`config.mk`:
```
export PLATFORM = asap7
export DESIGN_NAME = ddr3_avl_arbiter
export DESIGN_NICKNAME = d
export VERILOG_FILES = /design/src/rtl/ddr3_pkg.sv /design/src/rtl/ddr3_rd_credit.sv /design/src/rtl/ddr3_avl_arbiter.sv
export SDC_FILE = /design/constraint.sdc
export NUM_CORES = 1
export LEC_CHECK = 0
export ABC_AREA = 1
export BUFFER_PORTS_ARGS = -buffer_cell BUFx4_ASAP7_75t_R
export CELL_PAD_IN_SITES_DETAIL_PLACEMENT = 1
export CELL_PAD_IN_SITES_GLOBAL_PLACEMENT = 1
export CORE_MARGIN = 2
export CORE_UTILIZATION = 39
export CORNER = WC
export DETAILED_ROUTE_END_ITERATION = 10
export GPL_TIMING_DRIVEN = 0
export PLACE_DENSITY = 0.86
export SLEW_MARGIN = 20
export SYNTH_ARGS = -nofsm -noshare
export SYNTH_HDL_FRONTEND = slang
export SYNTH_SLANG_ARGS = --single-unit
```
`constraint.sdc`:
```
# times in ps, capacitances in fF
create_clock -name ddr3_clk -period 810 [get_ports ddr3_clk]
set_clock_uncertainty 10 [all_clocks]
set_input_delay 81 -clock ddr3_clk [delete_from_list [all_inputs] [get_ports ddr3_clk]]
set_output_delay 81 -clock ddr3_clk [all_outputs]
set_load 2 [all_outputs]
```
`src/rtl/ddr3_pkg.sv`:
```
// Shared widths, FSM encoding and command payload for the DDR3 Avalon arbiter.
package ddr3_pkg;

  localparam int unsigned ADDR_W = 26;
  localparam int unsigned DATA_W = 128;
  localparam int unsigned SIZE_W = 3;

  // FSM encoding kept as plain constants so older blocks can share it
  localparam logic [1:0] ST_IDLE     = 2'd0;
  localparam logic [1:0] ST_RD_CMD   = 2'd1;
  localparam logic [1:0] ST_WR_BURST = 2'd2;

  // Command half of the Avalon output register
  typedef struct packed {
    logic [ADDR_W-1:0] addr;
    logic [SIZE_W-1:0] size;
  } avl_cmd_t;

  // A zero-length write burst is issued as a single beat
  function automatic logic [SIZE_W-1:0] eff_beats(input logic [SIZE_W-1:0] size);
    return (size == '0) ? SIZE_W'(1) : size;
  endfunction

endpackage

```
`src/rtl/ddr3_rd_credit.sv`:
```
// Outstanding read-beat tracker: counter, credit check and sticky underflow flag.
module ddr3_rd_credit
  import ddr3_pkg::*;
#(
  parameter int unsigned MAX_OUTSTANDING = 32,
  parameter int unsigned OSTD_W          = 6
) (
  input  logic              ddr3_clk,
  input  logic              ddr3_reset_n,
  input  logic              i_cmd_accept,
  input  logic [SIZE_W-1:0] i_cmd_size,
  input  logic              i_rd_valid,
  input  logic [SIZE_W-1:0] i_pend_size,
  input  logic [SIZE_W-1:0] i_req_size,
  output logic              o_credit_ok_c,
  output logic [OSTD_W-1:0] o_outstanding,
  output logic              o_underflow
);

  localparam int unsigned SUM_W = OSTD_W + 1;

  logic [OSTD_W-1:0] r_cnt;
  logic              r_underflow;
  logic [SUM_W-1:0]  w_need;
  logic [SUM_W-1:0]  w_cnt_nxt;
  logic              w_dec;

  // Credit includes a read still sitting in the output register, so a
  // back-to-back grant cannot over-commit before the counter catches up
  always_comb begin
    w_need        = SUM_W'(r_cnt) + SUM_W'(i_pend_size) + SUM_W'(i_req_size);
    o_credit_ok_c = (w_need <= SUM_W'(MAX_OUTSTANDING));
    w_dec         = i_rd_valid && (r_cnt != '0);
    w_cnt_nxt     = SUM_W'(r_cnt)
                  + (i_cmd_accept ? SUM_W'(i_cmd_size) : SUM_W'(0))
                  - SUM_W'(w_dec);
  end

  // Counter update; a data beat with nothing in flight saturates and flags
  always_ff @(posedge ddr3_clk or negedge ddr3_reset_n) begin
    if (!ddr3_reset_n) begin
      r_cnt       <= '0;
      r_underflow <= 1'b0;
    end else begin
      r_cnt       <= w_cnt_nxt[OSTD_W-1:0];
      r_underflow <= r_underflow | (i_rd_valid && (r_cnt == '0));
    end
  end

  assign o_outstanding = r_cnt;
  assign o_underflow   = r_underflow;

endmodule

```
`src/rtl/ddr3_avl_arbiter.sv`:
```
// Read/write arbiter in front of the DDR3 Avalon-MM port: read priority,
// write starvation bound, whole write bursts, read credit tracking.
module ddr3_avl_arbiter
  import ddr3_pkg::*;
#(
  parameter int unsigned WR_STARVE_MAX   = 16,
  parameter int unsigned MAX_OUTSTANDING = 32,
  parameter int unsigned OSTD_W          = 6
) (
  input  logic              ddr3_clk,
  input  logic              ddr3_reset_n,
  input  logic              rd_req,
  input  logic [ADDR_W-1:0] rd_addr,
  input  logic [SIZE_W-1:0] rd_size,
  output logic              rd_ack,
  input  logic              wr_req,
  input  logic [ADDR_W-1:0] wr_addr,
  input  logic [SIZE_W-1:0] wr_size,
  input  logic [DATA_W-1:0] wr_data,
  output logic              wr_ack,
  input  logic              avl_ready,
  output logic              avl_read_req,
  output logic              avl_write_req,
  output logic              avl_burstbegin,
  output logic [ADDR_W-1:0] avl_addr,
  output logic [SIZE_W-1:0] avl_size,
  output logic [DATA_W-1:0] avl_wr_data,
  input  logic              avl_rd_valid,
  output logic [OSTD_W-1:0] rd_outstanding,
  output logic              ostd_underflow
);

  localparam int unsigned STARVE_W = $clog2(WR_STARVE_MAX + 1);

  logic [1:0]          r_state;
  logic                r_run;
  logic                r_rd_req;
  logic                r_wr_req;
  logic                r_bb;
  avl_cmd_t            r_cmd;
  logic [DATA_W-1:0]   r_wr_data;
  logic [SIZE_W-1:0]   r_beats_left;
  logic [STARVE_W-1:0] r_starve;

  logic [1:0]          w_state_nxt;
  logic                w_arb_en;
  logic                w_rd_grant;
  logic                w_wr_grant;
  logic                w_wr_next_beat;
  logic                w_starved;
  logic                w_credit_ok;
  logic [SIZE_W-1:0]   w_pend_size;

  // Next-state and grant decode; arbitration only when the output register
  // is empty (IDLE) or being emptied by avl_ready at the end of a command/burst
  always_comb begin
    w_state_nxt    = r_state;
    w_arb_en       = 1'b0;
    w_rd_grant     = 1'b0;
    w_wr_grant     = 1'b0;
    w_wr_next_beat = 1'b0;
    w_starved      = wr_req && (r_starve == STARVE_W'(WR_STARVE_MAX));
    case (r_state)
      ST_IDLE:     w_arb_en = r_run;
      ST_RD_CMD:   w_arb_en = avl_ready;
      ST_WR_BURST: begin
        if (r_beats_left == '0) begin
          w_arb_en = avl_ready;
        end else begin
          w_wr_next_beat = wr_req && (!r_wr_req || avl_ready);
        end
      end
      default:     w_state_nxt = ST_IDLE;
    endcase
    w_rd_grant = w_arb_en && rd_req && w_credit_ok && !w_starved;
    w_wr_grant = w_arb_en && !w_rd_grant && wr_req;
    if (w_rd_grant) begin
      w_state_nxt = ST_RD_CMD;
    end else if (w_wr_grant) begin
      w_state_nxt = ST_WR_BURST;
    end else if (w_arb_en) begin
      w_state_nxt = ST_IDLE;
    end
  end

  // FSM state register
  always_ff @(posedge ddr3_clk or negedge ddr3_reset_n) begin
    if (!ddr3_reset_n) begin
      r_state <= ST_IDLE;
    end else begin
      r_state <= w_state_nxt;
    end
  end

  // Holds off grants (and thus acks) until the first edge after reset release
  always_ff @(posedge ddr3_clk or negedge ddr3_reset_n) begin
    if (!ddr3_reset_n) begin
      r_run <= 1'b0;
    end else begin
      r_run <= 1'b1;
    end
  end

  // Avalon output register: load on grant/next beat, drop on accept, else hold
  always_ff @(posedge ddr3_clk or negedge ddr3_reset_n) begin
    if (!ddr3_reset_n) begin
      r_rd_req     <= 1'b0;
      r_wr_req     <= 1'b0;
      r_bb         <= 1'b0;
      r_cmd        <= '0;
      r_wr_data    <= '0;
      r_beats_left <= '0;
    end else if (w_rd_grant) begin
      r_rd_req     <= 1'b1;
      r_wr_req     <= 1'b0;
      r_bb         <= 1'b1;
      r_cmd        <= '{addr: rd_addr, size: rd_size};
    end else if (w_wr_grant) begin
      r_rd_req     <= 1'b0;
      r_wr_req     <= 1'b1;
      r_bb         <= 1'b1;
      r_cmd        <= '{addr: wr_addr, size: wr_size};
      r_wr_data    <= wr_data;
      r_beats_left <= eff_beats(wr_size) - SIZE_W'(1);
    end else if (w_wr_next_beat) begin
      r_wr_req     <= 1'b1;
      r_bb         <= 1'b0;
      r_wr_data    <= wr_data;
      r_beats_left <= r_beats_left - SIZE_W'(1);
    end else begin
      r_bb         <= 1'b0;
      if (avl_ready) begin
        r_rd_req <= 1'b0;
        r_wr_req <= 1'b0;
      end
    end
  end

  // Count read grants taken while a write waits; a write grant clears it
  always_ff @(posedge ddr3_clk or negedge ddr3_reset_n) begin
    if (!ddr3_reset_n) begin
      r_starve <= '0;
    end else if (w_wr_grant) begin
      r_starve <= '0;
    end else if (w_rd_grant && wr_req && (r_starve != STARVE_W'(WR_STARVE_MAX))) begin
      r_starve <= r_starve + STARVE_W'(1);
    end
  end

  assign w_pend_size = r_rd_req ? r_cmd.size : '0;

  ddr3_rd_credit #(
    .MAX_OUTSTANDING (MAX_OUTSTANDING),
    .OSTD_W          (OSTD_W)
  ) u_rd_credit (
    .ddr3_clk      (ddr3_clk),
    .ddr3_reset_n  (ddr3_reset_n),
    .i_cmd_accept  (r_rd_req && avl_ready),
    .i_cmd_size    (r_cmd.size),
    .i_rd_valid    (avl_rd_valid),
    .i_pend_size   (w_pend_size),
    .i_req_size    (rd_size),
    .o_credit_ok_c (w_credit_ok),
    .o_outstanding (rd_outstanding),
    .o_underflow   (ostd_underflow)
  );

  // Acks are the handshake completing the master's held request this cycle
  assign rd_ack         = w_rd_grant;
  assign wr_ack         = w_wr_grant || w_wr_next_beat;
  assign avl_read_req   = r_rd_req;
  assign avl_write_req  = r_wr_req;
  assign avl_burstbegin = r_bb;
  assign avl_addr       = r_cmd.addr;
  assign avl_size       = r_cmd.size;
  assign avl_wr_data    = r_wr_data;

endmodule

```
==> results_dict.tcl, run 1 <==
set metrics [dict create \
    status "completed" \
    timing.fmax_ghz 1.29 \
    seq_power_share_pct 29.2 \
    dpl-instance-area_um2 170 \
    worstMarginPinSlew_ps 136 \
    dp_hpwl_um 3150 \
    die_height_um 21.6 \
    power_mw 1.31 \
    initial_core_util_pct 40.0 \
    layout_min_cycle_time_ps 775 \
    yosysTopAreaCell "DFFASRHQNx1" \
    routed_wl_um 4630 \
    cts.sinks 178 \
    setup_violations 0 \
    p_leak_nw 2070 \
    grt_pass1_vias 10600 \
    die_w_um 21.6 \
    wl_per_cell_um 2.71 \
    grt_usage_pct 11.7 \
    coreArea_um2 303 \
    vias 10900 \
    required_ps 719 \
    comb_power_share_pct 58.1 \
    pre_cts_ws_ps -16.4 \
    worstSetupStartpointType "register" \
    power_density_nw_per_um2 6960 \
    drv_slew 0 \
    cp-end-kind "output port" \
    post-synth-top-area-fraction_pct 55.7 \
    synthDistinctLibCells 26 \
    synth-seq-area-share_pct 55.7 \
    areaGrowthSynthToFinish_pct 55.6 \
    max_stage_delay_ps 102 \
    synth_area_per_cell_um2 0.145 \
    grt_pass1_wl_um 6630 \
    cts.path.max_buffers 2 \
    firstDrtPassIters 4 \
    ant_nets 0 \
    numPortBuffers 360 \
    ys_ff_latch 178 \
    grt_overflow_total 0 \
    io_pins 361 \
    maxSlewHeadroom_pct 57.6 \
    peakVddDrop_mv 2.15 \
    htreeDepth 4 \
    path_max_fanout 11 \
    cts_tree "built" \
    cell_internal_pwr_mw 0.839 \
    path_clk_slew_ps 28 \
    routabilityCongestion 0.581 \
    drive_above_1_share_pct 54.7 \
    synthesis.area_um2 121 \
    nets 1764 \
    p_sw_mw 0.470 \
    crit_type "register to output port" \
    crit_chain "INVx3 -> NAND2x2 -> FAx1 -> BUFx3 -> NOR2x2 -> AOI21x1 -> AOI21x1 -> OAI21x1 -> AOI21x1 -> NOR2x2 -> NOR2x2 -> INVx3 -> BUFx12f -> BUFx6f" \
    timing.final.ws_setup_ps 35.4 \
    grt_max_degree 64 \
    synth_flop_cell "DFFASRHQNx1" \
    n_antenna_cell 0 \
    fp-row-count 64 \
    cp_top_family "buffers and inverters" \
    numCtsBuffers 17 \
    drc 0 \
    async_reset_ff_share_pct 100 \
    arrival_ps 684 \
    drv_cap 0 \
    post-route-period-util_pct 95.6 \
    initialDrtViolationCount 218 \
    viasPerCell 6.37 \
    fin_tns_setup_ps 0 \
    hold_viol 0 \
    hold_path.class "primary input to register" \
    clk_latency_ps 129 \
    clkPwrFrac_pct 12.7 \
    yosys_warnings 1 \
    synthTopCellsByArea "DFFASRHQNx1 56%, AND2x2 11%, INVx1 7.0%" \
    syn_inst 835 \
    fin_area_um2 189 \
    die_area_um2 468 \
    critical_path_buf_inv_count 5 \
    root_buffer "BUFx4" \
    cp_slowest_cell "DFFASRHQNx1" \
    swShare_pct 35.9 \
]
==> cell usage after synthesis (8+ instances only) <==
cell type    instances
DFFASRHQNx1        178
NAND2x1             17
INVx1              194
BUFx2               19
BUFx3               16
AO221x1             25
AO21x2              76
AO21x1              64
NOR2x1              19
AND2x2             159
AND3x1               8
OAI21x1             19
==> routing by layer <==
| layer | vias to the layer above | share of wire, % | routed length, um | GRT usage [%] |
|---|---|---|---|---|
| M1 | 3822 | - | - | - |
| M2 | 5895 | 30 | 1400 | 22.2 |
| M3 | 900 | 47 | 2200 | 23.8 |
| M4 | 252 | 16 | 738 | 6.85 |
| M5 | 6 | 6.4 | 295 | 4.38 |
| M6 | 2 | 0 | 0 | 0 |
| M7 | - | 0 | 0 | 0 |
==> metrics by stage <==
| step | hold WS (ps) | util, % | instances |
|---|---|---|---|
| after floorplan | 42.8 | - | 1013 |
| after global placement | 97.3 | 55.9 | 1501 |
| after detailed placement | 87.9 | 56.2 | 1503 |
| after CTS | 7.10 | 62.0 | 1705 |
| after global routing | 3.18 | 62.2 | 1707 |
| final | 9.96 | 62.2 | 1707 |
==> tightest hold or removal path, delay by kind of cell <==
| kind | cells | cell delay, ps |
|---|---|---|
| buf+inv | 2 | 62 |
| compound gates | 1 | 31 |
==> power groups by stage <==
stage	clock [mW]	combinational [mW]	sequential, mW
after floorplan	0	0.474	0.378
after global placement	0	0.714	0.382
after detailed placement	0	0.726	0.384
after CTS	0.166	0.748	0.380
after global routing	0.174	0.794	0.387
final	0.166	0.763	0.383
==> path summary, 6_finish.rpt <==
check                                        start                 endpoint  slack, ps  depth (start not counted)
min in group asynchronous             ddr3_reset_n          avl_wr_data[68]         17                          4
setup / recovery                      avl_read_req                   wr_ack         35                         14
hold reg to reg            u_rd_credit.o_underflow  u_rd_credit.o_underflow         99                          2
max in group asynchronous             ddr3_reset_n           avl_wr_data[0]        698                          4
setup reg to reg                      avl_read_req         avl_wr_data[118]         73                         17
hold / removal                         wr_data[97]          avl_wr_data[97]         10                          3
==> cell families after synthesis <==
family	Yosys count	synth area share [%]
AO/OA/AOI/OAI	198	17.2
AND/OR/NAND/NOR	212	15.5
XOR/XNOR	7	0.926
buffers and inverters	233	9.71
other	1	0.0361
flip-flops	178	55.7
adder cells (fa/ha/maj)	6	1.01
==> state kept, by name (all words and copies together) (netlist names) <==
name,count
u_rd_credit.o_outstanding,6
u_rd_credit.o_underflow,1
avl_burstbegin,1
r_beats_left,3
avl_size,3
r_state,2
r_run,1
avl_read_req,1
avl_addr,26
avl_write_req,1
avl_wr_data,128
r_starve,5
==> final cells by class <==
cell class | count | area, um^2
Sequential cell | 178 | 67.5
Timing Repair Buffer | 536 | 50.6
Multi-Input combinational cell | 423 | 42.2
Buffer | 36 | 3.12
Clock buffer | 22 | 4.07
Fill cell | 2278 | 115
Tap cell | 128 | 3.73
Inverter | 195 | 8.60
Tie cell | 179 | 7.83
Clock inverter | 10 | 0.919
==> placed cells by master (no fill, tap or decap), drive strengths merged, types with 6 or more instances in the layout <==
master | synthesis | layout
AND3 | 8 | 8
FA | 6 | 6
NOR2 | 21 | 21
BUF | 38 | 594
DFFASRHQN | 178 | 178
AND2 | 160 | 160
AO221 | 25 | 25
AO21 | 140 | 140
NAND2 | 17 | 17
OAI21 | 19 | 19
INV | 195 | 205
XOR2 | 6 | 6
TIEHI | 1 | 179
==> repair_timing <==
action	4_1_cts	5_1_grt
hold buffers	161	0
pin swaps	7	9
setup buffers	10	4
endpoints found under the hold margin	213	0
setup endpoints to repair	2	2
Power figures use the tool's default switching activity.
==> inputs of run 2 (changes only) <==
- ABC_AREA: 1 -> default
- CORE_UTILIZATION: 39 -> 40
- PLACE_DENSITY: 0.86 -> 0.87
==> results_dict.tcl, run 2 <==
set metrics [dict create \
    coreArea_um2 311 \
    endpoint "wr_ack" \
    maxSlewHeadroom_pct 61.4 \
    m3_length_um 2410 \
    initialDrtViolationCount 291 \
    multi_input_area_um2 44.8 \
    grt_pass1_wl_um 7310 \
    firstDrtPassIters 4 \
    fp-row-count 65 \
    synth_area_per_cell_um2 0.144 \
    status "complete, but fails checks" \
    htreeDepth 4 \
    dp_hpwl_um 3340 \
    required_ps 719 \
    routabilityCongestion 0.595 \
    grt_usage_pct 12.4 \
    n_antenna_cell 0 \
    crit_chain "OR2x2 -> FAx1 -> INVx1 -> OA211x2 -> OR4x1 -> AO221x2 -> AO21x2 -> AND2x4 -> INVx4 -> BUFx6f" \
    arrival_ps 726 \
    drv_cap 0 \
    synth_most_common_cell "INVx1" \
    synthTopCellsByArea "DFFASRHQNx1 53%, AND3x1 9.4%, AO21x2 8.0%" \
    peakVddDrop_mv 1.95 \
    crit_type "register to output port" \
    p_leak_nw 2090 \
    synthDistinctLibCells 35 \
    hold_path.class "primary input to register" \
    async_reset_ff_share_pct 100 \
    synth-seq-area-share_pct 53.2 \
    path_max_fanout 4 \
    routed_wl_um 4980 \
    die_height_um 21.8 \
    holdPathStages 3 \
    rsz0062_at_grt "yes" \
    stdcell_count 1761 \
    cts.path.max_buffers 2 \
    worstSetupStartpointType "register" \
    fin_tns_setup_ps -7.34 \
    cts_tree "built" \
    timing.final.ws_setup_ps -7.34 \
    layout_min_cycle_time_ps 817 \
    post-synth-top-area-fraction_pct 53.2 \
    drt-m2-wl_um 1540 \
    yosys_warnings 1 \
    grt_overflow_total 0 \
    reg2reg_to "avl_wr_data[10]" \
    ant_nets 0 \
    drc 0 \
    fillCellCount 2390 \
    grt_pass1_vias 11500 \
    rr_worst_depth 13 \
    viasPerCell 6.77 \
    placedCellCount 1550 \
    path_clk_slew_ps 27 \
    reg2reg_setup_slack_ps 35 \
    synthesis.area_um2 127 \
    vias 11900 \
    numPortBuffers 359 \
    hold_viol 0 \
    root_buffer "BUFx4" \
    setup_violations 1 \
    io_pins 361 \
    ys_ff_latch 178 \
    areaGrowthSynthToFinish_pct 53.4 \
    yosysTopAreaCell "DFFASRHQNx1" \
    die_area_um2 475 \
    initial_core_util_pct 40.8 \
    timing.fmax_ghz 1.22 \
    power_density_nw_per_um2 7420 \
    nets 1817 \
    largest_register_ffs 128 \
    grt_max_degree 63 \
    seq_area_um2 67.5 \
    cp-end-kind "output port" \
    numCtsBuffers 17 \
    layout_commonest_cell "BUFx4" \
    die_w_um 21.8 \
    regToRegStartpoint "avl_read_req" \
    drv_slew 0 \
    post-route-period-util_pct 101 \
    clk_latency_ps 128 \
    syn_inst 880 \
    synth_flop_cell "DFFASRHQNx1" \
    worstMarginPinSlew_ps 123 \
    violations "setup timing" \
    max_stage_delay_ps 111 \
    wl_per_cell_um 2.83 \
    cp-startpoint "avl_read_req" \
    wl_m4_um 786 \
    cts.sinks 178 \
    drive_above_1_share_pct 51.0 \
    power_mw 1.44 \
    final_util_pct 62.6 \
    final_cell_mix "357 x BUFx4, 214 x BUFx2, 192 x INVx1" \
    cp_slowest_cell "DFFASRHQNx1" \
    synth_commonest_cells "193 x INVx1, 178 x DFFASRHQNx1, 136 x AND3x1" \
]
-- run 2: changes by cell type in the layout (fill, tap and decap cells not counted), sizes merged, moves of 7 or more --
cell,change
BUF,+33
OAI21,-15
OA21,+30
NOR2,-16
AND3,+128
AND2,-123
AO21,-7
-- run 2: worst min path at each step --
stage | from | to
after floorplan | ddr3_reset_n | avl_addr[0]
after global placement | r_starve[3] | r_starve[3]
after detailed placement | r_starve[3] | r_starve[3]
after CTS | wr_data[92] | avl_wr_data[92]
after global routing | wr_data[90] | avl_wr_data[90]
final | wr_data[90] | avl_wr_data[90]
-- run 2: cells by family (layout without fill, tap and decap cells) --
logic type	after synthesis	count (layout)	synth area share (%)
xor+xnor	7	7	0.885
buf+inv	259	832	11.5
flops	178	178	53.2
fa+ha+maj	6	6	0.966
simple gates	210	210	14.7
compound gates	219	219	18.7
other cells	1	179	0.0345
-- run 2: metrics by stage --
stage	hold slack, ps	worst slack (ps)	area (um^2)
global placement	79.5	-47.5	175
finish	10.3	-7.34	195
detailed placement	78.9	-65.5	176
global route	2.89	-41.8	195
floorplan	42.8	55.1	135
CTS	7.51	-22.4	195
-- run 2: area by class of cell --
class / count / area share, %
flip-flops and latches: 178 / 34.7
repair buffers: 545 / 26.5
multi-input cells: 442 / 23.1
inverters: 195 / 4.43
tie cells: 179 / 4.02
plain buffers: 61 / 2.75
clock buffers: 21 / 2.12
well taps: 130 / 1.95
clock inverters: 10 / 0.465
-- run 2: timing repair --
action	CTS	global route
hold endpoints to repair	210	0
hold buffers	161	0
pin swaps	8	5
endpoints found under the setup margin	131	92
setup buffers	19	3
-- run 2: power by group --
part | total (mW) | switching (mW) | internal (mW) | leakage [nW]
logic | 0.878 | 0.401 | 0.476 | 1570
registers | 0.397 | 0.0433 | 0.353 | 415
clock network | 0.168 | 0.0805 | 0.0878 | 99.5
-- run 2: routing by layer --
metal  track usage [%]  up-vias
M7                   0        -
M6                   0        2
M5                3.87        6
M4                7.20      209
M3                25.6     1116
M2                23.9     6443
M1                   -     4143
-- run 2: worst max-delay path: cells and delay by family, from the launching register on --
family                     cells  cell delay, ps
adders and majority gates      1              84
and+or+nand+nor                3             147
AOI/OAI and AO/OA              3             177
buffers and inverters          3              77
DFF                            1             111
